The PDK used here is IHP SG13G2 with a modified .lib file: the timing, capacitance and power values were changed, while the .lef, .gds and wire RC files are unchanged. All results below are for the modified .lib, and differ from what the original PDK gives.

### src/rtl/puf_ctrl_pkg.sv
// puf_ctrl_pkg: shared state encoding, counter widths and helpers for the PUF
// evaluation controller (puf_eval_ctrl and puf_vote_acc).
package puf_ctrl_pkg;

  // Width of the per-request evaluation counter.
  localparam int unsigned EVAL_CNT_W = 8;

  typedef enum logic [2:0] {
    IDLE,
    RST,
    ARM,
    WAIT,
    SAMP,
    VOTE,
    RESP
  } state_t;

  // Per-bit vote counter width: must hold 0..num_evals.
  function automatic int unsigned vote_cnt_w(input int unsigned num_evals);
    return $clog2(num_evals + 1);
  endfunction

endpackage

### src/rtl/puf_vote_acc.sv
// puf_vote_acc: per-bit vote counters for the PUF evaluation controller.
//   clk, reset_n  : clock, async active-low reset
//   clr           : zero all counters (start of a request)
//   acc           : add word[i] into counter i
//   word          : sampled PUF word
//   majority_c    : combinational majority (2*cnt > NUM_EVALS, ties -> 0)
//   unstable_c    : combinational flip flag (cnt neither 0 nor NUM_EVALS),
//                   present only when PUF_STABILITY_MASK_EN is defined
module puf_vote_acc
  import puf_ctrl_pkg::*;
#(
  parameter int unsigned OUT_BITS  = 8,
  parameter int unsigned NUM_EVALS = 5
) (
  input  logic                clk,
  input  logic                reset_n,
  input  logic                clr,
  input  logic                acc,
  input  logic [OUT_BITS-1:0] word,
`ifdef PUF_STABILITY_MASK_EN
  output logic [OUT_BITS-1:0] unstable_c,
`endif
  output logic [OUT_BITS-1:0] majority_c
);

  localparam int unsigned VW = vote_cnt_w(NUM_EVALS);

  logic [VW-1:0] vote_cnt [OUT_BITS];

  // Counters saturate naturally: at most NUM_EVALS accumulates per request.
  always_ff @(posedge clk or negedge reset_n) begin
    if (!reset_n) begin
      for (int unsigned i = 0; i < OUT_BITS; i++) vote_cnt[i] <= '0;
    end else if (clr) begin
      for (int unsigned i = 0; i < OUT_BITS; i++) vote_cnt[i] <= '0;
    end else if (acc) begin
      for (int unsigned i = 0; i < OUT_BITS; i++) vote_cnt[i] <= vote_cnt[i] + VW'(word[i]);
    end
  end

  // Doubling the count avoids a divide and makes even-count ties resolve to 0.
  always_comb begin
    majority_c = '0;
    for (int unsigned i = 0; i < OUT_BITS; i++)
      majority_c[i] = {vote_cnt[i], 1'b0} > (VW+1)'(NUM_EVALS);
  end

`ifdef PUF_STABILITY_MASK_EN
  always_comb begin
    unstable_c = '0;
    for (int unsigned i = 0; i < OUT_BITS; i++)
      unstable_c[i] = (vote_cnt[i] != '0) && (vote_cnt[i] != VW'(NUM_EVALS));
  end
`endif

endmodule

### src/rtl/puf_eval_ctrl.sv
// puf_eval_ctrl: sequences NUM_EVALS reset/start/sample evaluations of one PUF
// word and returns the bitwise majority on a valid/ready response channel.
// Optional feature macro: PUF_STABILITY_MASK_EN adds resp_unstable.
//   clk, reset_n          : clock, async active-low reset
//   req_valid/ready/addr  : request channel (one request in flight)
//   resp_valid/ready/data : response channel, data = voted word
//   resp_unstable         : per-bit flip flags (PUF_STABILITY_MASK_EN only)
//   busy                  : high outside IDLE
//   puf_reset/start/addr  : drive the PUF array
//   puf_word              : registered word from the array
module puf_eval_ctrl
  import puf_ctrl_pkg::*;
#(
  parameter int unsigned ADDR_BITS     = 4,
  parameter int unsigned OUT_BITS      = 8,
  parameter int unsigned NUM_EVALS     = 5,
  parameter int unsigned RST_CYCLES    = 4,
  parameter int unsigned SETTLE_CYCLES = 16
) (
  input  logic                 clk,
  input  logic                 reset_n,
  input  logic                 req_valid,
  output logic                 req_ready,
  input  logic [ADDR_BITS-1:0] req_addr,
  output logic                 resp_valid,
  input  logic                 resp_ready,
  output logic [OUT_BITS-1:0]  resp_data,
`ifdef PUF_STABILITY_MASK_EN
  output logic [OUT_BITS-1:0]  resp_unstable,
`endif
  output logic                 busy,
  output logic                 puf_reset,
  output logic                 puf_start,
  output logic [ADDR_BITS-1:0] puf_addr,
  input  logic [OUT_BITS-1:0]  puf_word
);

  localparam int unsigned PH_MAX = (RST_CYCLES > SETTLE_CYCLES) ? RST_CYCLES : SETTLE_CYCLES;
  localparam int unsigned PH_W   = $clog2(PH_MAX + 1);
  localparam logic [EVAL_CNT_W:0] NUM_EVALS_X = (EVAL_CNT_W+1)'(NUM_EVALS);

  state_t                state_q, state_d;
  logic [PH_W-1:0]       phase_q, phase_d;
  logic [EVAL_CNT_W-1:0] eval_q, eval_d;
  logic                  req_ready_d, resp_valid_d, busy_d, puf_reset_d, puf_start_d;
  logic [OUT_BITS-1:0]   resp_data_d;
  logic [ADDR_BITS-1:0]  puf_addr_d;
  logic                  vote_clr, vote_acc;
  logic [OUT_BITS-1:0]   majority_c;
`ifdef PUF_STABILITY_MASK_EN
  logic [OUT_BITS-1:0]   unstable_c;
  logic [OUT_BITS-1:0]   resp_unstable_d;
`endif

  puf_vote_acc #(
    .OUT_BITS  (OUT_BITS),
    .NUM_EVALS (NUM_EVALS)
  ) u_vote (
    .clk        (clk),
    .reset_n    (reset_n),
    .clr        (vote_clr),
    .acc        (vote_acc),
    .word       (puf_word),
`ifdef PUF_STABILITY_MASK_EN
    .unstable_c (unstable_c),
`endif
    .majority_c (majority_c)
  );

  // State, counters and all registered outputs.
  always_ff @(posedge clk or negedge reset_n) begin
    if (!reset_n) begin
      state_q    <= IDLE;
      phase_q    <= '0;
      eval_q     <= '0;
      req_ready  <= 1'b1;
      resp_valid <= 1'b0;
      resp_data  <= '0;
      busy       <= 1'b0;
      puf_reset  <= 1'b1;
      puf_start  <= 1'b0;
      puf_addr   <= '0;
`ifdef PUF_STABILITY_MASK_EN
      resp_unstable <= '0;
`endif
    end else begin
      state_q    <= state_d;
      phase_q    <= phase_d;
      eval_q     <= eval_d;
      req_ready  <= req_ready_d;
      resp_valid <= resp_valid_d;
      resp_data  <= resp_data_d;
      busy       <= busy_d;
      puf_reset  <= puf_reset_d;
      puf_start  <= puf_start_d;
      puf_addr   <= puf_addr_d;
`ifdef PUF_STABILITY_MASK_EN
      resp_unstable <= resp_unstable_d;
`endif
    end
  end

  // Next state and next output values; outputs change together with the state.
  always_comb begin
    state_d      = state_q;
    phase_d      = phase_q;
    eval_d       = eval_q;
    req_ready_d  = req_ready;
    resp_valid_d = resp_valid;
    resp_data_d  = resp_data;
    busy_d       = busy;
    puf_reset_d  = puf_reset;
    puf_start_d  = puf_start;
    puf_addr_d   = puf_addr;
    vote_clr     = 1'b0;
    vote_acc     = 1'b0;
`ifdef PUF_STABILITY_MASK_EN
    resp_unstable_d = resp_unstable;
`endif
    case (state_q)
      IDLE: begin
        if (req_valid) begin
          state_d     = RST;
          phase_d     = '0;
          eval_d      = '0;
          vote_clr    = 1'b1;
          puf_addr_d  = req_addr;
          req_ready_d = 1'b0;
          busy_d      = 1'b1;
          puf_reset_d = 1'b1;
          puf_start_d = 1'b0;
        end
      end
      RST: begin
        if (phase_q == PH_W'(RST_CYCLES - 1)) begin
          state_d     = ARM;
          phase_d     = '0;
          puf_reset_d = 1'b0;
          puf_start_d = 1'b1;
        end else begin
          phase_d = phase_q + PH_W'(1);
        end
      end
      ARM: begin
        if (phase_q == PH_W'(SETTLE_CYCLES - 1)) begin
          state_d = WAIT;
          phase_d = '0;
        end else begin
          phase_d = phase_q + PH_W'(1);
        end
      end
      // One extra cycle so puf_word reflects the settled array output.
      WAIT: state_d = SAMP;
      SAMP: begin
        vote_acc    = 1'b1;
        puf_start_d = 1'b0;
        puf_reset_d = 1'b1;
        if ({1'b0, eval_q} + (EVAL_CNT_W+1)'(1) < NUM_EVALS_X) begin
          state_d = RST;
          eval_d  = eval_q + EVAL_CNT_W'(1);
        end else begin
          state_d = VOTE;
        end
      end
      VOTE: begin
        state_d      = RESP;
        resp_data_d  = majority_c;
        resp_valid_d = 1'b1;
        puf_reset_d  = 1'b1;
`ifdef PUF_STABILITY_MASK_EN
        resp_unstable_d = unstable_c;
`endif
      end
      RESP: begin
        if (resp_ready) begin
          state_d      = IDLE;
          resp_valid_d = 1'b0;
          req_ready_d  = 1'b1;
          busy_d       = 1'b0;
        end
      end
      default: state_d = IDLE;
    endcase
  end

endmodule
### config.mk
export PLATFORM = ihp-sg13g2
export DESIGN_NAME = puf_eval_ctrl
export DESIGN_NICKNAME = d
export VERILOG_FILES = /design/src/rtl/puf_ctrl_pkg.sv /design/src/rtl/puf_vote_acc.sv /design/src/rtl/puf_eval_ctrl.sv
export SDC_FILE = /design/constraint.sdc
export NUM_CORES = 1
export LEC_CHECK = 0
export BUFFER_PORTS_ARGS = -buffer_cell sg13g2_buf_2
export CORE_MARGIN = 20
export CORE_UTILIZATION = 57
export DETAILED_ROUTE_END_ITERATION = 8
export HOLD_SLACK_MARGIN = 0.08
export LIB_FILES = /design/modified/sg13g2_stdcell_typ_1p20V_25C.lib
export PLACE_DENSITY = 0.81
export SLEW_MARGIN = 30
export SYNTH_ARGS = -nofsm -noshare
export SYNTH_HDL_FRONTEND = slang
export SYNTH_SLANG_ARGS = --single-unit
### constraint.sdc
create_clock -name clk -period 1.81 [get_ports clk]
set_input_delay 0.0905 -clock clk [delete_from_list [all_inputs] [get_ports clk]]
set_output_delay 0.0905 -clock clk [all_outputs]
set_load 0.02 [all_outputs]
### ihp-sg13g2_excerpts/config.mk
# From ihp-sg13g2/config.mk (excerpt)
# A value set with ?= is a default, which the design's own settings replace.
export DONT_USE_CELLS += \
sg13g2_lgcp_1 \
sg13g2_sighold \
sg13g2_slgcp_1 \
sg13g2_dfrbp_2
export MIN_ROUTING_LAYER    ?= Metal2
export MAX_ROUTING_LAYER    ?= Metal5
### ihp-sg13g2_excerpts/tech.lef
# From ihp-sg13g2/lef/sg13g2_tech.lef (excerpt)
LAYER Metal1
  TYPE ROUTING ;
  DIRECTION HORIZONTAL ;
  PITCH 0.42 ;
  WIDTH 0.16 ;
END Metal1
LAYER Metal2
  TYPE ROUTING ;
  DIRECTION VERTICAL ;
  PITCH 0.48 ;
  WIDTH 0.20 ;
END Metal2
LAYER Metal3
  TYPE ROUTING ;
  DIRECTION HORIZONTAL ;
  PITCH 0.42 ;
  WIDTH 0.20 ;
END Metal3
LAYER Metal4
  TYPE ROUTING ;
  DIRECTION VERTICAL ;
  PITCH 0.48 ;
  WIDTH 0.20 ;
END Metal4
LAYER Metal5
  TYPE ROUTING ;
  DIRECTION HORIZONTAL ;
  PITCH 0.42 ;
  WIDTH 0.20 ;
END Metal5
# From ihp-sg13g2/lef/sg13g2_stdcell.lef (excerpt)
SITE CoreSite
  CLASS CORE ;
  SIZE 0.48 BY 3.78 ;
END CoreSite
### ihp-sg13g2_excerpts/setRC.tcl
# From ihp-sg13g2/setRC.tcl (excerpt)
# Resistance in kohm and capacitance in pF, per um of wire. Final timing uses extracted values instead.
set_layer_rc -layer Metal2 -resistance 2.53519E-03 -capacitance 1.69121E-04
set_layer_rc -layer Metal3 -resistance 1.54329E-03 -capacitance 1.82832E-04
set_layer_rc -layer Metal4 -resistance 6.31424E-04 -capacitance 1.66454E-04
set_layer_rc -layer Metal5 -resistance 6.84051E-04 -capacitance 8.57431E-05
set_wire_rc -signal -resistance 2.07259E-03 -capacitance 1.73072E-04
set_wire_rc -clock -resistance 2.48603E-03 -capacitance 1.44812E-04
### ihp-sg13g2_excerpts/modified/cells.lib
/* modified .lib: these are not the original PDK's values */
/* Excerpt of the modified library that the flow read. Cells: for some kinds of gate, the type with
   the most total area after synthesis of the first run. Some cells of the worst setup path after
   synthesis of the first run are included. Delay tables are given for some arcs of that path, cut
   to the rows and columns near its slews and loads. Of an arc's conditions, only those that set its
   delay on the path are kept. The other tables are samples, cut to their first index points. Other
   cells, attributes and tables are omitted. */
/* /design/modified/sg13g2_stdcell_typ_1p20V_25C.lib (modified) */
library (sg13g2_stdcell_typ_1p20V_25C) {
  delay_model : table_lookup;
  capacitive_load_unit (1,pf);
  leakage_power_unit : "1pW";
  time_unit : "1ns";
  voltage_unit : "1V";
  nom_voltage : 1.2;
  power_lut_template (POWER_7x7ds1) {
    variable_1 : input_transition_time;
    variable_2 : total_output_net_capacitance;
  }
  lu_table_template (TIMING_DELAY_7x7ds1) {
    variable_1 : input_net_transition;
    variable_2 : total_output_net_capacitance;
  }
  power_lut_template (passive_POWER_7x1ds1) {
    variable_1 : input_transition_time;
  }
  cell (sg13g2_a21oi_1) {
    area : 9.072;
    cell_leakage_power : 152.254;
    pin (Y) {
      direction : "output";
      function : "!((A1*A2)+B1)";
      timing () {
        related_pin : "A1";
        timing_sense : negative_unate;
        timing_type : combinational;
        cell_rise (TIMING_DELAY_7x7ds1) {
          index_1 ("0.0186, 0.0966");
          index_2 ("0.001, 0.0234");
          values ( \
            "0.0600451, 0.22874", \
            "0.0929892, 0.270287" \
          );
        }
      }
    }
    pin (A1) {
      direction : "input";
      capacitance : 0.00217002;
    }
    pin (A2) {
      direction : "input";
      capacitance : 0.00219563;
    }
    pin (B1) {
      direction : "input";
      capacitance : 0.00207237;
    }
  }
  cell (sg13g2_and2_1) {
    area : 9.072;
    cell_leakage_power : 149.995;
    pin (X) {
      direction : "output";
      function : "(A*B)";
      timing () {
        related_pin : "A";
        timing_sense : positive_unate;
        timing_type : combinational;
        cell_rise (TIMING_DELAY_7x7ds1) {
          index_1 ("0.0186, 0.0966");
          index_2 ("0.001, 0.0234, 0.039");
          values ( \
            "0.0914905, 0.186413, 0.246723", \
            "0.135912, 0.232178, 0.292383" \
          );
        }
      }
    }
    pin (A) {
      direction : "input";
      capacitance : 0.00216118;
    }
    pin (B) {
      direction : "input";
      capacitance : 0.0021557;
    }
  }
  cell (sg13g2_buf_2) {
    area : 9.072;
    cell_leakage_power : 254.163;
    pin (X) {
      direction : "output";
      function : "A";
    }
    pin (A) {
      direction : "input";
      capacitance : 0.00222637;
    }
  }
  cell (sg13g2_buf_8) {
    area : 23.5872;
    pin (X) {
      direction : "output";
      function : "A";
      timing () {
        related_pin : "A";
        timing_sense : positive_unate;
        timing_type : combinational;
        cell_rise (TIMING_DELAY_7x7ds1) {
          index_1 ("0.174, 0.3294");
          index_2 ("0.001, 0.1872, 0.312");
          values ( \
            "0.212897, 0.349661, 0.428184", \
            "0.276919, 0.421717, 0.499604" \
          );
        }
      }
    }
    pin (A) {
      direction : "input";
      capacitance : 0.00728091;
    }
  }
  cell (sg13g2_dfrbpq_1) {
    area : 48.9888;
    cell_leakage_power : 484.99;
    pin (Q) {
      direction : "output";
      function : "IQ";
      timing () {
        related_pin : "CLK";
        timing_sense : non_unate;
        timing_type : rising_edge;
        cell_fall (TIMING_DELAY_7x7ds1) {
          index_1 ("0.0186, 0.0966, 0.174");
          index_2 ("0.001, 0.0234");
          values ( \
            "0.220628, 0.299039", \
            "0.274408, 0.353", \
            "0.310563, 0.389113" \
          );
        }
      }
    }
    pin (CLK) {
      direction : "input";
      capacitance : 0.00204956;
      internal_power () {
        rise_power (passive_POWER_7x1ds1) {
          index_1 ("0.0186, 0.0966, 0.174");
          values ( \
            "0.0131457, 0.012686, 0.0127174" \
          );
        }
      }
    }
    pin (D) {
      direction : "input";
      capacitance : 0.00105052;
    }
    pin (RESET_B) {
      direction : "input";
      capacitance : 0.00376413;
    }
    ff (IQ,IQN) {
      clear : "RESET_B'";
      clocked_on : "CLK";
      next_state : "D";
    }
  }
  cell (sg13g2_inv_1) {
    area : 5.4432;
    cell_leakage_power : 56.0728;
    pin (Y) {
      direction : "output";
      function : "!(A)";
      timing () {
        related_pin : "A";
        timing_sense : negative_unate;
        timing_type : combinational;
        cell_rise (TIMING_DELAY_7x7ds1) {
          index_1 ("0.0186, 0.0966");
          index_2 ("0.001, 0.0234, 0.039");
          values ( \
            "0.0370165, 0.152814, 0.230647", \
            "0.0717001, 0.229282, 0.310216" \
          );
        }
      }
    }
    pin (A) {
      direction : "input";
      capacitance : 0.0029248;
    }
  }
  cell (sg13g2_mux2_1) {
    area : 18.144;
    cell_leakage_power : 342.411;
    pin (X) {
      direction : "output";
      function : "(!S*A0)+(S*A1)";
      timing () {
        related_pin : "S";
        timing_sense : negative_unate;
        timing_type : combinational;
        when : "(A0 * !A1)";
        cell_fall (TIMING_DELAY_7x7ds1) {
          index_1 ("0.0186, 0.0966");
          index_2 ("0.001, 0.0234");
          values ( \
            "0.225929, 0.333635", \
            "0.280347, 0.387935" \
          );
        }
      }
      internal_power () {
        related_pin : "S";
        rise_power (POWER_7x7ds1) {
          index_1 ("0.0186, 0.0966, 0.174");
          index_2 ("0.001, 0.0234");
          values ( \
            "0.0119813, 0.0124837", \
            "0.0118608, 0.0123377", \
            "0.0118196, 0.012203" \
          );
        }
      }
    }
    pin (A0) {
      direction : "input";
      capacitance : 0.00239127;
    }
    pin (A1) {
      direction : "input";
      capacitance : 0.00248076;
    }
    pin (S) {
      direction : "input";
      capacitance : 0.00434327;
    }
  }
  cell (sg13g2_nand4_1) {
    area : 10.8864;
    cell_leakage_power : 91.5718;
    pin (Y) {
      direction : "output";
      function : "!(A*B*C*D)";
      timing () {
        related_pin : "A";
        timing_sense : negative_unate;
        timing_type : combinational;
        cell_rise (TIMING_DELAY_7x7ds1) {
          index_1 ("0.0186, 0.0966, 0.174");
          index_2 ("0.001, 0.0234");
          values ( \
            "0.0294348, 0.0980126", \
            "0.0567273, 0.144718", \
            "0.0702773, 0.181963" \
          );
        }
      }
    }
    pin (A) {
      direction : "input";
      capacitance : 0.00200972;
    }
    pin (B) {
      direction : "input";
      capacitance : 0.00210724;
    }
    pin (C) {
      direction : "input";
      capacitance : 0.00212035;
    }
    pin (D) {
      direction : "input";
      capacitance : 0.00209954;
    }
  }
  cell (sg13g2_nor2_1) {
    area : 7.2576;
    cell_leakage_power : 63.0219;
    pin (Y) {
      direction : "output";
      function : "!(A+B)";
    }
    pin (A) {
      direction : "input";
      capacitance : 0.00310149;
    }
    pin (B) {
      direction : "input";
      capacitance : 0.00297744;
    }
  }
  cell (sg13g2_nor3_2) {
    area : 16.3296;
    pin (Y) {
      direction : "output";
      function : "!(A+B+C)";
      timing () {
        related_pin : "C";
        timing_sense : negative_unate;
        timing_type : combinational;
        cell_rise (TIMING_DELAY_7x7ds1) {
          index_1 ("0.0186, 0.0966");
          index_2 ("0.001, 0.0468");
          values ( \
            "0.0472239, 0.258597", \
            "0.0709179, 0.288496" \
          );
        }
      }
    }
    pin (A) {
      direction : "input";
      capacitance : 0.00587488;
    }
    pin (B) {
      direction : "input";
      capacitance : 0.00586684;
    }
    pin (C) {
      direction : "input";
      capacitance : 0.00568329;
    }
  }
  cell (sg13g2_o21ai_1) {
    area : 9.072;
    cell_leakage_power : 113.976;
    pin (Y) {
      direction : "output";
      function : "!((A1+A2)*B1)";
      timing () {
        related_pin : "A1";
        timing_sense : negative_unate;
        timing_type : combinational;
        cell_rise (TIMING_DELAY_7x7ds1) {
          index_1 ("0.0186, 0.0966, 0.174");
          index_2 ("0.001, 0.0234");
          values ( \
            "0.0855571, 0.286243", \
            "0.122046, 0.327721", \
            "0.145772, 0.363219" \
          );
        }
      }
      internal_power () {
        related_pin : "B1";
        rise_power (POWER_7x7ds1) {
          index_1 ("0.0186, 0.0966, 0.174");
          index_2 ("0.001, 0.0234, 0.039");
          values ( \
            "0.00203685, 0.00265452, 0.00264535", \
            "0.00185239, 0.00237064, 0.00241751", \
            "0.00203072, 0.00219666, 0.00236066" \
          );
        }
      }
    }
    pin (A1) {
      direction : "input";
      capacitance : 0.00316926;
    }
    pin (A2) {
      direction : "input";
      capacitance : 0.00314016;
    }
    pin (B1) {
      direction : "input";
      capacitance : 0.00301705;
    }
  }
  cell (sg13g2_or2_1) {
    area : 9.072;
    pin (X) {
      direction : "output";
      function : "(A+B)";
      timing () {
        related_pin : "B";
        timing_sense : positive_unate;
        timing_type : combinational;
        cell_fall (TIMING_DELAY_7x7ds1) {
          index_1 ("0.0186, 0.0966");
          index_2 ("0.001, 0.0234");
          values ( \
            "0.161711, 0.283495", \
            "0.221797, 0.345207" \
          );
        }
      }
    }
    pin (A) {
      direction : "input";
      capacitance : 0.00195031;
    }
    pin (B) {
      direction : "input";
      capacitance : 0.00181472;
    }
  }
  cell (sg13g2_or3_1) {
    area : 12.7008;
    cell_leakage_power : 119.485;
    pin (X) {
      direction : "output";
      function : "(A+B+C)";
    }
    pin (A) {
      direction : "input";
      capacitance : 0.00204944;
    }
    pin (B) {
      direction : "input";
      capacitance : 0.00199683;
    }
    pin (C) {
      direction : "input";
      capacitance : 0.00189843;
    }
  }
  cell (sg13g2_xor2_1) {
    area : 14.5152;
    cell_leakage_power : 186.665;
    pin (X) {
      direction : "output";
      function : "(A^B)";
      timing () {
        related_pin : "A";
        timing_sense : non_unate;
        timing_type : combinational;
        cell_rise (TIMING_DELAY_7x7ds1) {
          index_1 ("0.0186, 0.0966");
          index_2 ("0.001, 0.0234, 0.039");
          values ( \
            "0.0898511, 0.291721, 0.42998", \
            "0.13363, 0.342364, 0.481073" \
          );
        }
      }
    }
    pin (A) {
      direction : "input";
      capacitance : 0.00436641;
    }
    pin (B) {
      direction : "input";
      capacitance : 0.00390306;
    }
  }
}
The following results are with the modified .lib, not the original.
==> After elaboration in Yosys (flattened, before gate mapping) <==
Cells that the tools add are included.
{ "totals": {"in_bits": 16, "output_inout_bits": 17, "ff_bits": 57, "word_cells": 97} }
{ "classes": {"eq_ne": 13, "reduce_logical": 17, "n_mux": 29, "n_addsub": 11, "magnitude_cmp": 9} }
{ "ops": {"columns": ["operator", "count"], "rows": [
  ["two-way mux 24 bit", 2],
  ["> comparator 4 x 3 -> 1 bit, second input constant", 8],
  ["adder 3 x 1 -> 3 bit", 8],
  ["case mux 3 bit (7 select lines)", 1],
  ["two-way mux 8 bit", 2],
  ["case mux 8 bit (2 select lines)", 1],
  ["two-way mux 3 bit", 5],
  ["two-way mux 5 bit", 3],
  ["case mux 5 bit (3 select lines)", 1],
  ["AND reduction 3 bit", 4],
  ["inequality test 2 bit, second input constant", 5],
  ["adder 8 x 1 -> 9 bit, second input constant", 1],
  ["equality test 3 bit, second input constant", 3],
  ["< comparator 9 x 3 -> 1 bit, second input constant", 1],
  ["two-way mux 1 bit", 9],
  ["nonzero test 3 bit", 3],
  ["adder 8 x 1 -> 8 bit, second input constant", 1],
  ["nonzero test 2 bit", 4],
  ["equality test 3 x 2 -> 1 bit, second input constant", 2],
  ["case mux 1 bit (2 select lines)", 3],
  ["case mux 1 bit (3 select lines)", 2],
  ["AND reduction 2 bit", 3],
  ["adder 5 x 1 -> 5 bit, second input constant", 1],
  ["equality test 5 x 2 -> 1 bit, second input constant", 1],
  ["5 further kinds", 5]
]} }

==> Longest topological paths before layout <==
Gate-level depths: netlist of the first run.
{ "logic_depth": {"ltp_word": 4, "mapped_depth": 6, "mapped_depth_nobuf": 4} }

==> Modules after synthesis <==
Synthesis of the first run repeated with hierarchy kept, for this count alone.
{ "hier_totals": {"hier_cells": 268, "hier_area_um2": 5054.8} }
{ "modules_own_cells": {"columns": ["mod", "cells_each", "seq_area_each_um2", "instances", "area_per_inst_um2"], "rows": [
  ["puf_eval_ctrl", 158, 1616.6, 1, 2897.5],
  ["puf_vote_acc", 110, 1175.7, 1, 2157.3]
]} }

==> Least setup slack after synthesis of the first run <==
No wires, ideal clock.
{ "synth_path": {"path_kind": "reg2reg", "start": "register state_q[0]", "end": "register puf_addr[0]", "n_path_buf": 2, "arrival_time_ns": 1.393, "setup_slack_ns": 0.232, "period_less_slack_ns": 1.578, "stages_incl_launch_ff": 6, "t_required_ns": 1.625, "setup_ns": 0.185, "path_cell_list": "dfrbpq_1 > or2_1 > buf_2 > nor3_2 > buf_8 > mux2_1"} }
{ "synth_via": {"elab_chain_cells": 2} }
{ "synth_lines": {"columns": ["item", "line_no", "rtl"], "rows": [
  ["start, declared", "puf_eval_ctrl.sv:42", "state_t state_q, state_d;"],
  ["start signal, assigned", "puf_eval_ctrl.sv:87", "state_q <= state_d;"],
  ["zero test 3 bit", "puf_eval_ctrl.sv:120", "case (state_q)"],
  ["AND reduction 2 bit (no line)", null, null],
  ["end signal, assigned", "puf_eval_ctrl.sv:96", "puf_addr <= puf_addr_d;"],
  ["end, declared", "puf_eval_ctrl.sv:34", "output logic [ADDR_BITS-1:0] puf_addr,"]
]} }
Every way passes these cells.
A chain may end at the register's enable or synchronous reset.

==> Worst setup path after layout of the first run <==
{ "layout_path": {"start": "register state_q[1]", "end": "register eval_q[0]"} }
{ "layout_via": {"elab_chain_cells": 3, "elab_cells_between_ends": 7, "cone_classes": "eq/ne (3); mux (1); reduce/logical (3)"} }
{ "layout_lines": {"columns": ["item", "line_no", "rtl"], "rows": [
  ["equality test 3 bit or zero test 3 bit (tied branches)", "puf_eval_ctrl.sv:120", null],
  ["inequality test 2 bit (no line) or nonzero test 2 bit (tied branches)", null, null],
  ["AND reduction 3 bit (no line)", null, null],
  ["end signal, assigned", "puf_eval_ctrl.sv:89", "eval_q <= eval_d;"],
  ["end, declared", "puf_eval_ctrl.sv:44", "logic [EVAL_CNT_W-1:0] eval_q, eval_d;"]
]} }
Several ways; a longest one is shown, not always the timed one.

==> Use of the excerpt's cells after synthesis of the first run <==
{ "synth_cell_usage": {"columns": ["cell", "count", "total_area_um2"], "rows": [
  ["dfrbpq_1", 57, 2792.4],
  ["mux2_1", 19, 344.7],
  ["o21ai_1", 34, 308.4],
  ["a21oi_1", 24, 217.7],
  ["nand4_1", 15, 163.3],
  ["nor2_1", 18, 130.6],
  ["and2_1", 11, 99.8],
  ["inv_1", 17, 92.5],
  ["buf_2", 7, 63.5],
  ["buf_8", 2, 47.2],
  ["xor2_1", 2, 29.0],
  ["nor3_2", 1, 16.3],
  ["or3_1", 1, 12.7],
  ["or2_1", 1, 9.1],
  ["types not in the excerpt (12)", 63, 607.7],
  ["total", 272, 4935.0]
]} }

==> Slew, load and delay along the worst setup path after synthesis of the first run <==
No wires, ideal clock.
{ "synth_launch": {"path_kind": "reg2reg", "launch_clk_at_ns": 0.0000} }
{ "synth_arcs": {"columns": ["cell", "pins", "edges", "input_slew_ns", "load_pF", "arc_delay_ns", "out_arrival_ns"], "rows": [
  ["dfrbpq_1", "CLK to Q", "rise to fall", 0.0000, 0.0154, 0.2580, 0.2580],
  ["or2_1", "B to X", "fall to fall", 0.0796, 0.0022, 0.2152, 0.4733],
  ["buf_2", "A to X", "fall to fall", 0.0504, 0.0117, 0.1626, 0.6359],
  ["nor3_2", "C to Y", "fall to rise", 0.0580, 0.0362, 0.2240, 0.8599],
  ["buf_8", "A to X", "rise to rise", 0.2640, 0.0285, 0.2708, 1.1308],
  ["mux2_1", "S to X", "rise to fall", 0.0698, 0.0011, 0.2619, 1.3927]
]} }
{ "synth_capture": {"arrival_time_ns": 1.3927, "t_required_ns": 1.6251, "setup_slack_ns": 0.2324} }

The following results are with the modified .lib, not the original.
==> results of run 1 <==
==> per-stage QoR <==
stage / std cells / instance area, um^2
global route: 359 / 6010
detailed placement: 320 / 5310
floorplan: 272 / 4940
CTS: 359 / 6010
global placement: 320 / 5310
finish: 359 / 6010
==> power groups by stage <==
stage	registers, uW	logic (uW)	clock network, uW
finish	2680	1120	1460
global route	2700	1240	1540
CTS	2670	1120	1480
detailed placement	2710	1080	0
global placement	2700	1070	0
floorplan	2740	727	0
==> cell families (layout without fill, tap and decap cells) <==
logic type / Yosys count / in the layout / share of synthesized area (%)
AND/OR/NAND/NOR: 99 / 99 / 18.8
AO/OA/AOI/OAI: 65 / 65 / 12.3
flip-flops: 57 / 57 / 56.6
buffers and inverters: 30 / 117 / 4.71
multiplexers: 19 / 19 / 6.99
XOR/XNOR: 2 / 2 / 0.588
==> registers in the layout, summed over array words and instances, names as in the netlist <==
register         flops
u_vote.vote_cnt     24
req_ready            1
state_q              3
resp_data            8
busy                 1
puf_addr             4
eval_q               8
puf_reset            1
phase_q              5
resp_valid           1
puf_start            1
==> worst min path at each step <==
stage / to / start
6_report: eval_q[4] / eval_q[4]
5_1_grt: eval_q[6] / eval_q[6]
4_1_cts: eval_q[7] / eval_q[7]
3_5_place_dp: eval_q[7] / eval_q[7]
3_3_place_gp: eval_q[6] / eval_q[6]
2_1_floorplan: busy / reset_n
==> cells in the final DEF, fill, tap and decap left out, types with 2 or more instances in the layout <==
cell	synthesis	layout
sg13g2_a21oi_1	24	24
sg13g2_nor4_1	3	3
sg13g2_nor3_1	2	2
sg13g2_xor2_1	2	2
sg13g2_nand3_1	5	5
sg13g2_and4_1	2	2
sg13g2_nand2b_1	5	5
sg13g2_buf_1	4	22
sg13g2_buf_2	7	45
sg13g2_buf_8	2	16
sg13g2_nand3b_1	10	10
sg13g2_a22oi_1	4	4
sg13g2_nor2b_1	8	8
sg13g2_nor2_1	18	18
sg13g2_a21o_1	3	3
sg13g2_nand2_1	16	16
sg13g2_o21ai_1	34	34
sg13g2_mux2_1	19	19
sg13g2_buf_4	0	2
sg13g2_nand4_1	15	15
sg13g2_dlygate4sd3_1	0	15
sg13g2_inv_1	17	17
sg13g2_dfrbpq_1	57	57
sg13g2_and2_1	11	11
==> what timing repair did <==
| item | CTS | global route |
|---|---|---|
| endpoints found under the setup margin | 0 | 9 |
| hold buffers | 15 | 0 |
| hold endpoints to repair | 38 | 0 |
| resized for setup | 0 | 2 |
==> cell usage after synthesis, types with 2 or more instances <==
cell type        count  area [um^2]
sg13g2_nor2_1       18          131
sg13g2_nand2_1      16          116
sg13g2_and2_1       11         99.8
sg13g2_nand3b_1     10          127
sg13g2_nand4_1      15          163
sg13g2_nand2b_1      5         45.4
sg13g2_o21ai_1      34          308
sg13g2_and4_1        2         29.0
sg13g2_buf_8         2         47.2
sg13g2_mux2_1       19          345
sg13g2_xor2_1        2         29.0
sg13g2_nor2b_1       8         72.6
sg13g2_a22oi_1       4         43.4
sg13g2_a21o_1        3         38.1
sg13g2_nor3_1        2         18.1
sg13g2_a21oi_1      24          218
sg13g2_inv_1        17         92.5
sg13g2_nand3_1       5         45.4
sg13g2_buf_1         4         29.0
sg13g2_dfrbpq_1     57         2790
sg13g2_buf_2         7         63.5
sg13g2_nor4_1        3         32.7
==> per-layer routing <==
layer,up-vias,GRT usage [%]
Metal2,990,18.2
Metal4,4,0.107
Metal1,1167,-
Metal3,50,11.1
Metal5,-,0
==> area by class of cell <==
class	count	area, um^2	area share [%]
Clock buffer	24	455	7.57
Inverter	17	92.5	1.54
Multi-Input combinational cell	185	1910	31.8
Sequential cell	57	2790	46.4
Timing Repair Buffer	76	764	12.7
==> critical path, delay by kind of cell (launching register included) <==
family	cells	cell delay, ps
buffers and inverters	1	370
and+or+nand+nor	3	650
muxes	1	200
DFF	1	320
==> results.txt, run 1 <==
----------------------------------------------------
[Die]
  Area of the core region ... 8050 um^2
  Starting utilization of the core area ... 61.3%
  Floorplan die area ... 17700 um^2
  Die X-Extent ... 133 um
  Die extent in y ... 133 um
  Standard-cell rows ... 23
  Ports ... 33
  Tapcell Cnt ... 0

[GRT]
  Maximum number of pins on one net before global-route repair ... 17
  Via count of the first global-routing pass ... 2321
  Overall routing resource usage ... 7.14%
  Number of antenna violations at the first check in global routing ... 0
  Global-route congestion overflow total ... 0
  First-pass GRT wire length ... 14000 um

[Power]
  Final Power ... 5260 uW
  Power share of the combinational group ... 21.4%
  Reported leakage power ... 0.205 uW
  Proportion of power drawn by the clock network ... 27.7%
  Switching share of power ... 18.4%
  Net load switching power ... 969 uW
  P_int ... 4290 uW
  Portion of total power attributed to sequential cells ... 50.9%
  Worst IR Drop VDD ... 11400 uV
  Total power divided by cell area ... 875 nW/um^2

[Worst hold path]
  Hold Path Depth ... 1
  Class of the tightest hold or removal check ... reg2reg

[Timing]
  Pins over their fanout limit ... 1
  Worst slew pin tran ... 353 ps
  Timing-limited maximum frequency ... 584 MHz
  Min Hold Slack ... 383 ps
  Setup_tns ... 0 ps
  Setup clock skew after layout ... 5.24 ps
  Shortest period the worst path allows ... 1710 ps
  Number of setup violations in the final report ... 0
  RSZ-0062 raised after global routing ... true
  Period utilization ... 94.6%
  Slew HR ... 85.9%
  Count of endpoints failing hold in the final timing report ... 0
  Final max-slew violation count ... 0
  Final WS setup ... 97.2 ps

[Worst setup path]
  Launching instance or port of the critical path ... state_q[1]
  Slowest cell on the critical path ... sg13g2_buf_1
  Data arrival time of the critical path ... 2150 ps
  Largest incremental delay on the critical path ... 370 ps
  Worst setup slack for register-to-register paths ... 100 ps
  Worst R2R Path Depth ... 5
  Critical R2R Launch ... state_q[1]
  Critical path data required time ... 2250 ps
  Destination of the worst register-to-register timing path ... eval_q[0]
  Crit path capture type ... flip-flop
  List of cells traversed by the critical path ... or2_1 -> nor3_2 -> buf_1 -> nor2_1 -> mux2_1
  Crit Path Class ... reg2reg
  Kind of start point of the critical path ... flip-flop
  Critical Path Fanout Max ... 8
  Critical Path End ... eval_q[0]

[Drt]
  Metal3 routed WL ... 3680 um
  Via Count ... 2211
  Total Metal4 wirelength after detailed routing ... 256 um
  Wire per inst ... 23.7 um
  Routed wire length ... 8500 um
  DRC violations left ... 0
  Initial DRT Pass Iterations ... 4
  First DRT Iteration DRCs ... 95
  Uppermost routed layer ... Metal5
  Metal2 Wirelength ... 4550 um
  Remaining antenna violation count after routing ... 0
  Detailed-route vias per instance ... 6.16

[Clock network]
  TritonCTS clock tree ... done
  Root buffer cell ... sg13g2_buf_4
  Clock latency of the later-clocked register in the worst-skew pair ... 610 ps
  Clock input transition at the sequential cells of the worst setup and hold paths ... 60 ps
  Post-CTS setup buffers ... 0
  Number of buffers added by the clock tree synthesis step ... 17
  Number of sinks on the clock net ... 57
  CTS H-tree depth ... 4
  Maximum buffer depth of the clock tree ... 2

[Cells and area]
  Final design utilization ... 74.7%
  Share of post-route cells with drive strength above 1 ... 18.1%
  Post-synthesis to final-layout area growth ... 21.9%
  Diode insertion count for antenna repair ... 0
  FILL cells ... 348
  Net total in the final layout ... 370

[Placement]
  Placer's final routability congestion estimate ... 0.477
  Final HPWL DP ... 6110 um
  Port buffer count ... 32
  Setup Slack @ Placement ... 107 ps

[Synthesis]
  Commonest register cell after synthesis ... sg13g2_dfrbpq_1
  Net count of the mapped netlist ... 288
  Syn avg cell area ... 18.1 um^2
  Synthesized instance count ... 272
  Yosys warning count ... 1
  Netlist cell types ... 26
  Sequential-to-total area share from yosys stat ... 56.6%
  Syn Std Cell Area ... 4940 um^2
  Post-synthesis register bit count ... 57

[Status]
  Failing checks ... fanout limit
  Outcome ... finished, violations left

[Job]
  Max Cap Violations ... 0

----------------------------------------------------
Power figures use the tool's default switching activity.
==> run 2, diff against run 1 <==
PLACE_DENSITY = not set   (was 0.81)
PLACE_DENSITY_LB_ADDON = 0.25   (was not set)
SETUP_SLACK_MARGIN = 0.02   (was not set)
The following results are with the modified .lib, not the original.
==> results.txt, run 2 (synthesized netlist as in run 1, its figures left out) <==
----------------------------------------------------
[Worst setup path]
  Crit Path Class ... reg2reg
  Critical Path Fanout Max ... 8
  Worst R2R Path Depth ... 5
  Crit path capture type ... flip-flop
  Kind of start point of the critical path ... flip-flop
  Data arrival time of the critical path ... 2150 ps
  Critical path data required time ... 2250 ps

[Drt]
  Metal2 Wirelength ... 4510 um
  Remaining antenna violation count after routing ... 0
  First DRT Iteration DRCs ... 122
  Total Metal4 wirelength after detailed routing ... 192 um
  Metal3 routed WL ... 3510 um
  Initial DRT Pass Iterations ... 4
  Via Count ... 2191
  Detailed-route vias per instance ... 6.12
  Routed wire length ... 8210 um
  DRC violations left ... 0
  Wire per inst ... 22.9 um

[Timing]
  Min Hold Slack ... 381 ps
  Count of endpoints failing hold in the final timing report ... 0
  RSZ-0062 raised after global routing ... true
  Shortest period the worst path allows ... 1710 ps
  Slew HR ... 86.8%
  Period utilization ... 94.3%
  Final max-slew violation count ... 0
  Pins over their fanout limit ... 1
  Number of setup violations in the final report ... 0
  Timing-limited maximum frequency ... 586 MHz
  Setup_tns ... 0 ps
  Final WS setup ... 103 ps
  Setup clock skew after layout ... 2.76 ps
  Worst slew pin tran ... 330 ps

[Clock network]
  Maximum buffer depth of the clock tree ... 2
  Number of buffers added by the clock tree synthesis step ... 17
  TritonCTS clock tree ... done
  Clock latency of the later-clocked register in the worst-skew pair ... 600 ps
  Number of sinks on the clock net ... 57
  Root buffer cell ... sg13g2_buf_4
  Clock input transition at the sequential cells of the worst setup and hold paths ... 60 ps
  CTS H-tree depth ... 4

[Power]
  Total power divided by cell area ... 873 nW/um^2
  Reported leakage power ... 0.209 uW
  Worst IR Drop VDD ... 40900 uV
  Final Power ... 5250 uW

[GRT]
  First-pass GRT wire length ... 13500 um
  Number of antenna violations at the first check in global routing ... 0
  Via count of the first global-routing pass ... 2283
  Global-route congestion overflow total ... 0
  Overall routing resource usage ... 6.84%
  Maximum number of pins on one net before global-route repair ... 17

[Cells and area]
  Post-synthesis to final-layout area growth ... 21.9%
  Leading cell types in the layout, fill and taps excluded ... sg13g2_dfrbpq_1, sg13g2_buf_2, sg13g2_o21ai_1
  Registers with the most flip-flops ... u_vote.vote_cnt (24), eval_q (8), resp_data (8)
  Max reg flops ... 24
  Share of post-route cells with drive strength above 1 ... 18.2%
  Final standard cell area without fillers ... 6020 um^2
  Diode insertion count for antenna repair ... 0
  Leading cell type in the layout, fill and taps excluded ... sg13g2_dfrbpq_1
  Register ranked first by flip-flop count ... u_vote.vote_cnt
  Net total in the final layout ... 369

[Status]
  Outcome ... finished, violations left
  Failing checks ... fanout limit

[Worst hold path]
  Class of the tightest hold or removal check ... reg2reg
  Hold Path Depth ... 1

[Die]
  Floorplan die area ... 17700 um^2
  Starting utilization of the core area ... 61.3%
  Ports ... 33
  Tapcell Cnt ... 0
  Area of the core region ... 8050 um^2
  Die X-Extent ... 133 um
  Standard-cell rows ... 23
  Die extent in y ... 133 um

[Placement]
  Setup Slack @ Placement ... 128 ps
  Port buffer count ... 32
  Cell Area, Placed ... 5300 um^2
  Placer's final routability congestion estimate ... 0.500
  Final HPWL DP ... 6010 um

[Job]
  Max Cap Violations ... 0

----------------------------------------------------
-- run 2: changes by cell type in the layout (fill, tap and decap cells not counted), sizes merged --
cell / previous run / this run
buf: 85 / 84
-- run 2: critical path, stage by stage, from the launching register on --
cell,delay [ps]
sg13g2_dfrbpq_1,350
sg13g2_or2_1,320
sg13g2_nor3_2,260
sg13g2_buf_2,360
sg13g2_nor2_1,70
sg13g2_mux2_1,180
-- run 2: final timing paths --
path	from	end	slack [ps]
max reg2reg	state_q[0]	u_vote.vote_cnt[11]	100
min reg2reg	eval_q[6]	eval_q[6]	380
min	eval_q[6]	eval_q[6]	380
max	state_q[0]	u_vote.vote_cnt[11]	100
max in group asynchronous	reset_n	puf_addr[3]	490
min in group asynchronous	reset_n	state_q[1]	550
-- run 2: per-stage QoR --
step	cells	utilization (%)
after detailed placement	319	65.8
after global placement	319	65.8
final	358	74.7
after floorplan	272	-
after global routing	358	74.7
after CTS	358	74.5
-- run 2: cell type report --
cell class | count | area (um^2)
Timing Repair Buffer | 75 | 766
Sequential cell | 57 | 2790
Clock buffer | 24 | 455
Inverter | 17 | 92.5
Fill cell | 340 | 2040
Multi-Input combinational cell | 185 | 1910
-- run 2: per-layer routing --
layer / share of wire (%) / global-route usage, %
Metal2: 55 / 18.0
Metal3: 43 / 10.3
Metal4: 2.3 / 0.134
Metal5: 0 / 0
-- run 2: report_power, final --
group	switching (uW)	internal, uW	total [uW]
Sequential	148	2530	2680
Clock	302	1150	1450
Combinational	501	621	1120
Total	951	4300	5250
-- run 2: repair_timing --
item,CTS,global route
gates resized for setup,0,2
setup buffers,0,0
hold endpoints to repair,46,0
hold buffers,15,0
setup endpoints to repair,0,9
==> run 3, diff against run 2 <==
clock period = 1.7 ns   (was 1.81 ns; I/O delays follow)
The following results are with the modified .lib, not the original.
==> results.txt, run 3 (synthesized netlist as in run 1, its figures left out) <==
----------------------------------------------------
[GRT]
  First-pass GRT wire length ... 13600 um
  Most Used Layer, Global Route ... Metal2
  Metal2 GRT Util ... 18.6%
  Global-route congestion overflow total ... 0
  Maximum number of pins on one net before global-route repair ... 17
  Number of antenna violations at the first check in global routing ... 0
  Metal3 track utilization from global routing ... 10.3%
  Overall routing resource usage ... 6.99%
  Metal4 Usage GRT ... 0.0804%
  Via count of the first global-routing pass ... 2247

[Drt]
  DRC violations left ... 0
  Wire per inst ... 23.7 um
  Detailed-route vias per instance ... 6.14
  Routed wire length ... 8590 um
  First DRT Iteration DRCs ... 110
  Initial DRT Pass Iterations ... 4
  Remaining antenna violation count after routing ... 0
  Via Count ... 2228

[Timing]
  Slew HR ... 87.0%
  Final WS setup ... 115 ps
  Setup_tns ... 0 ps
  Setup clock skew after layout ... 4.00 ps
  Worst slew pin tran ... 327 ps
  Pins over their fanout limit ... 1
  RSZ-0062 raised after global routing ... false
  Number of setup violations in the final report ... 0
  Min Hold Slack ... 384 ps
  Timing-limited maximum frequency ... 631 MHz
  Final max-slew violation count ... 0
  Period utilization ... 93.2%
  Shortest period the worst path allows ... 1590 ps
  Count of endpoints failing hold in the final timing report ... 0

[Clock network]
  Clock input transition at the sequential cells of the worst setup and hold paths ... 60 ps
  CTS H-tree depth ... 4
  Number of sinks on the clock net ... 57
  Number of buffers added by the clock tree synthesis step ... 17
  Clock latency of the later-clocked register in the worst-skew pair ... 600 ps
  Root buffer cell ... sg13g2_buf_4
  TritonCTS clock tree ... done
  Maximum buffer depth of the clock tree ... 2

[Power]
  Net load switching power ... 1020 uW
  Reported leakage power ... 0.208 uW
  Proportion of power drawn by the clock network ... 27.6%
  P_int ... 4580 uW
  Worst IR Drop VDD ... 11300 uV
  Total power divided by cell area ... 927 nW/um^2
  Switching share of power ... 18.2%
  Power share of the combinational group ... 21.5%
  Portion of total power attributed to sequential cells ... 50.9%

[Cells and area]
  Post-synthesis to final-layout area growth ... 22.4%
  Final standard cell area without fillers ... 6040 um^2
  Net total in the final layout ... 374
  Leading cell types in the layout, fill and taps excluded ... sg13g2_dfrbpq_1, sg13g2_buf_2, sg13g2_o21ai_1
  Leading cell type in the layout, fill and taps excluded ... sg13g2_dfrbpq_1
  Final Non-Filler Cells ... 363
  Registers with the most flip-flops ... u_vote.vote_cnt (24), eval_q (8), resp_data (8)
  Share of post-route cells with drive strength above 1 ... 18.5%
  Max reg flops ... 24
  Register ranked first by flip-flop count ... u_vote.vote_cnt
  Diode insertion count for antenna repair ... 0
  FILL cells ... 331

[Worst hold path]
  Hold Path End ... eval_q[7]
  Hold Path Depth ... 1
  Class of the tightest hold or removal check ... reg2reg
  Worst Min Path Start ... eval_q[7]

[Status]
  Outcome ... finished, violations left
  Failing checks ... fanout limit

[Worst setup path]
  Destination of the worst register-to-register timing path ... phase_q[2]
  Critical R2R Launch ... state_q[2]
  Crit Path Class ... reg2reg
  Critical Path Fanout Max ... 8
  Worst setup slack for register-to-register paths ... 110 ps
  Launching instance or port of the critical path ... state_q[2]
  List of cells traversed by the critical path ... buf_2 -> buf_1 -> buf_1 -> o21ai_1 -> o21ai_1
  Data arrival time of the critical path ... 1990 ps
  Largest incremental delay on the critical path ... 340 ps
  Worst R2R Path Depth ... 5
  Kind of cell adding the most delay to the critical path ... buffers and inverters
  CP bufs+invs ... 3
  Slowest cell on the critical path ... sg13g2_buf_1
  Critical path data required time ... 2110 ps
  Crit path capture type ... flip-flop
  Kind of start point of the critical path ... flip-flop

[Placement]
  Placer's final routability congestion estimate ... 0.500
  Number of cells after detailed placement ... 323
  Cell Area, Placed ... 5330 um^2
  Final HPWL DP ... 6180 um
  Port buffer count ... 32
  Setup Slack @ Placement ... 131 ps

[Die]
  Die extent in y ... 133 um
  Floorplan die area ... 17700 um^2
  Tapcell Cnt ... 0
  Standard-cell rows ... 23
  Die X-Extent ... 133 um
  Area of the core region ... 8050 um^2
  Starting utilization of the core area ... 61.3%
  Ports ... 33

[Job]
  Max Cap Violations ... 0

----------------------------------------------------
run 3: per-stage QoR:
step	power [uW]	utilization (%)
after floorplan	3690	-
after global placement	4020	66.2
after detailed placement	4060	66.2
after CTS	5620	74.9
after global routing	5820	75.0
final	5600	75.0
run 3: cell type report:
type	instances	area (um^2)	share of cell area (%)
inverter	17	92.5	1.53
multi-input combinational	185	1910	31.7
timing repair buffer	80	789	13.1
sequential	57	2790	46.2
clock buffer	24	455	7.54
run 3: per-layer routing:
layer / wire, um / part of all wire (%)
Metal5: 0 / 0
Metal4: 367 / 4.3
Metal3: 3590 / 42
Metal2: 4640 / 54
run 3: power groups by stage:
stage	Combinational, uW	Clock (uW)	Sequential (uW)
after floorplan	774	0	2920
after global placement	1140	0	2880
after detailed placement	1160	0	2900
after CTS	1200	1570	2850
after global routing	1320	1630	2880
final	1210	1540	2850
run 3: worst max path at each step:
stage	endpoint	slack [ps]	depth (start not counted)
global placement	phase_q[2]	180	5
global route	phase_q[2]	20	5
CTS	u_vote.vote_cnt[20]	30	5
finish	phase_q[2]	110	5
floorplan	puf_addr[0]	120	5
detailed placement	u_vote.vote_cnt[21]	130	6
run 3: worst register-to-register path, stage delays in order, from the launching register on:
cell and delay, ps:
sg13g2_dfrbpq_1 310, sg13g2_buf_2 270, sg13g2_buf_1 340, sg13g2_buf_1 290, sg13g2_o21ai_1 130, sg13g2_o21ai_1 70
run 3: what timing repair did:
item                                    CTS  global route
resized for setup                         0             3
setup buffers                             0             1
endpoints found under the setup margin    0             6
hold buffers                             15             0
endpoints found under the hold margin    40             0
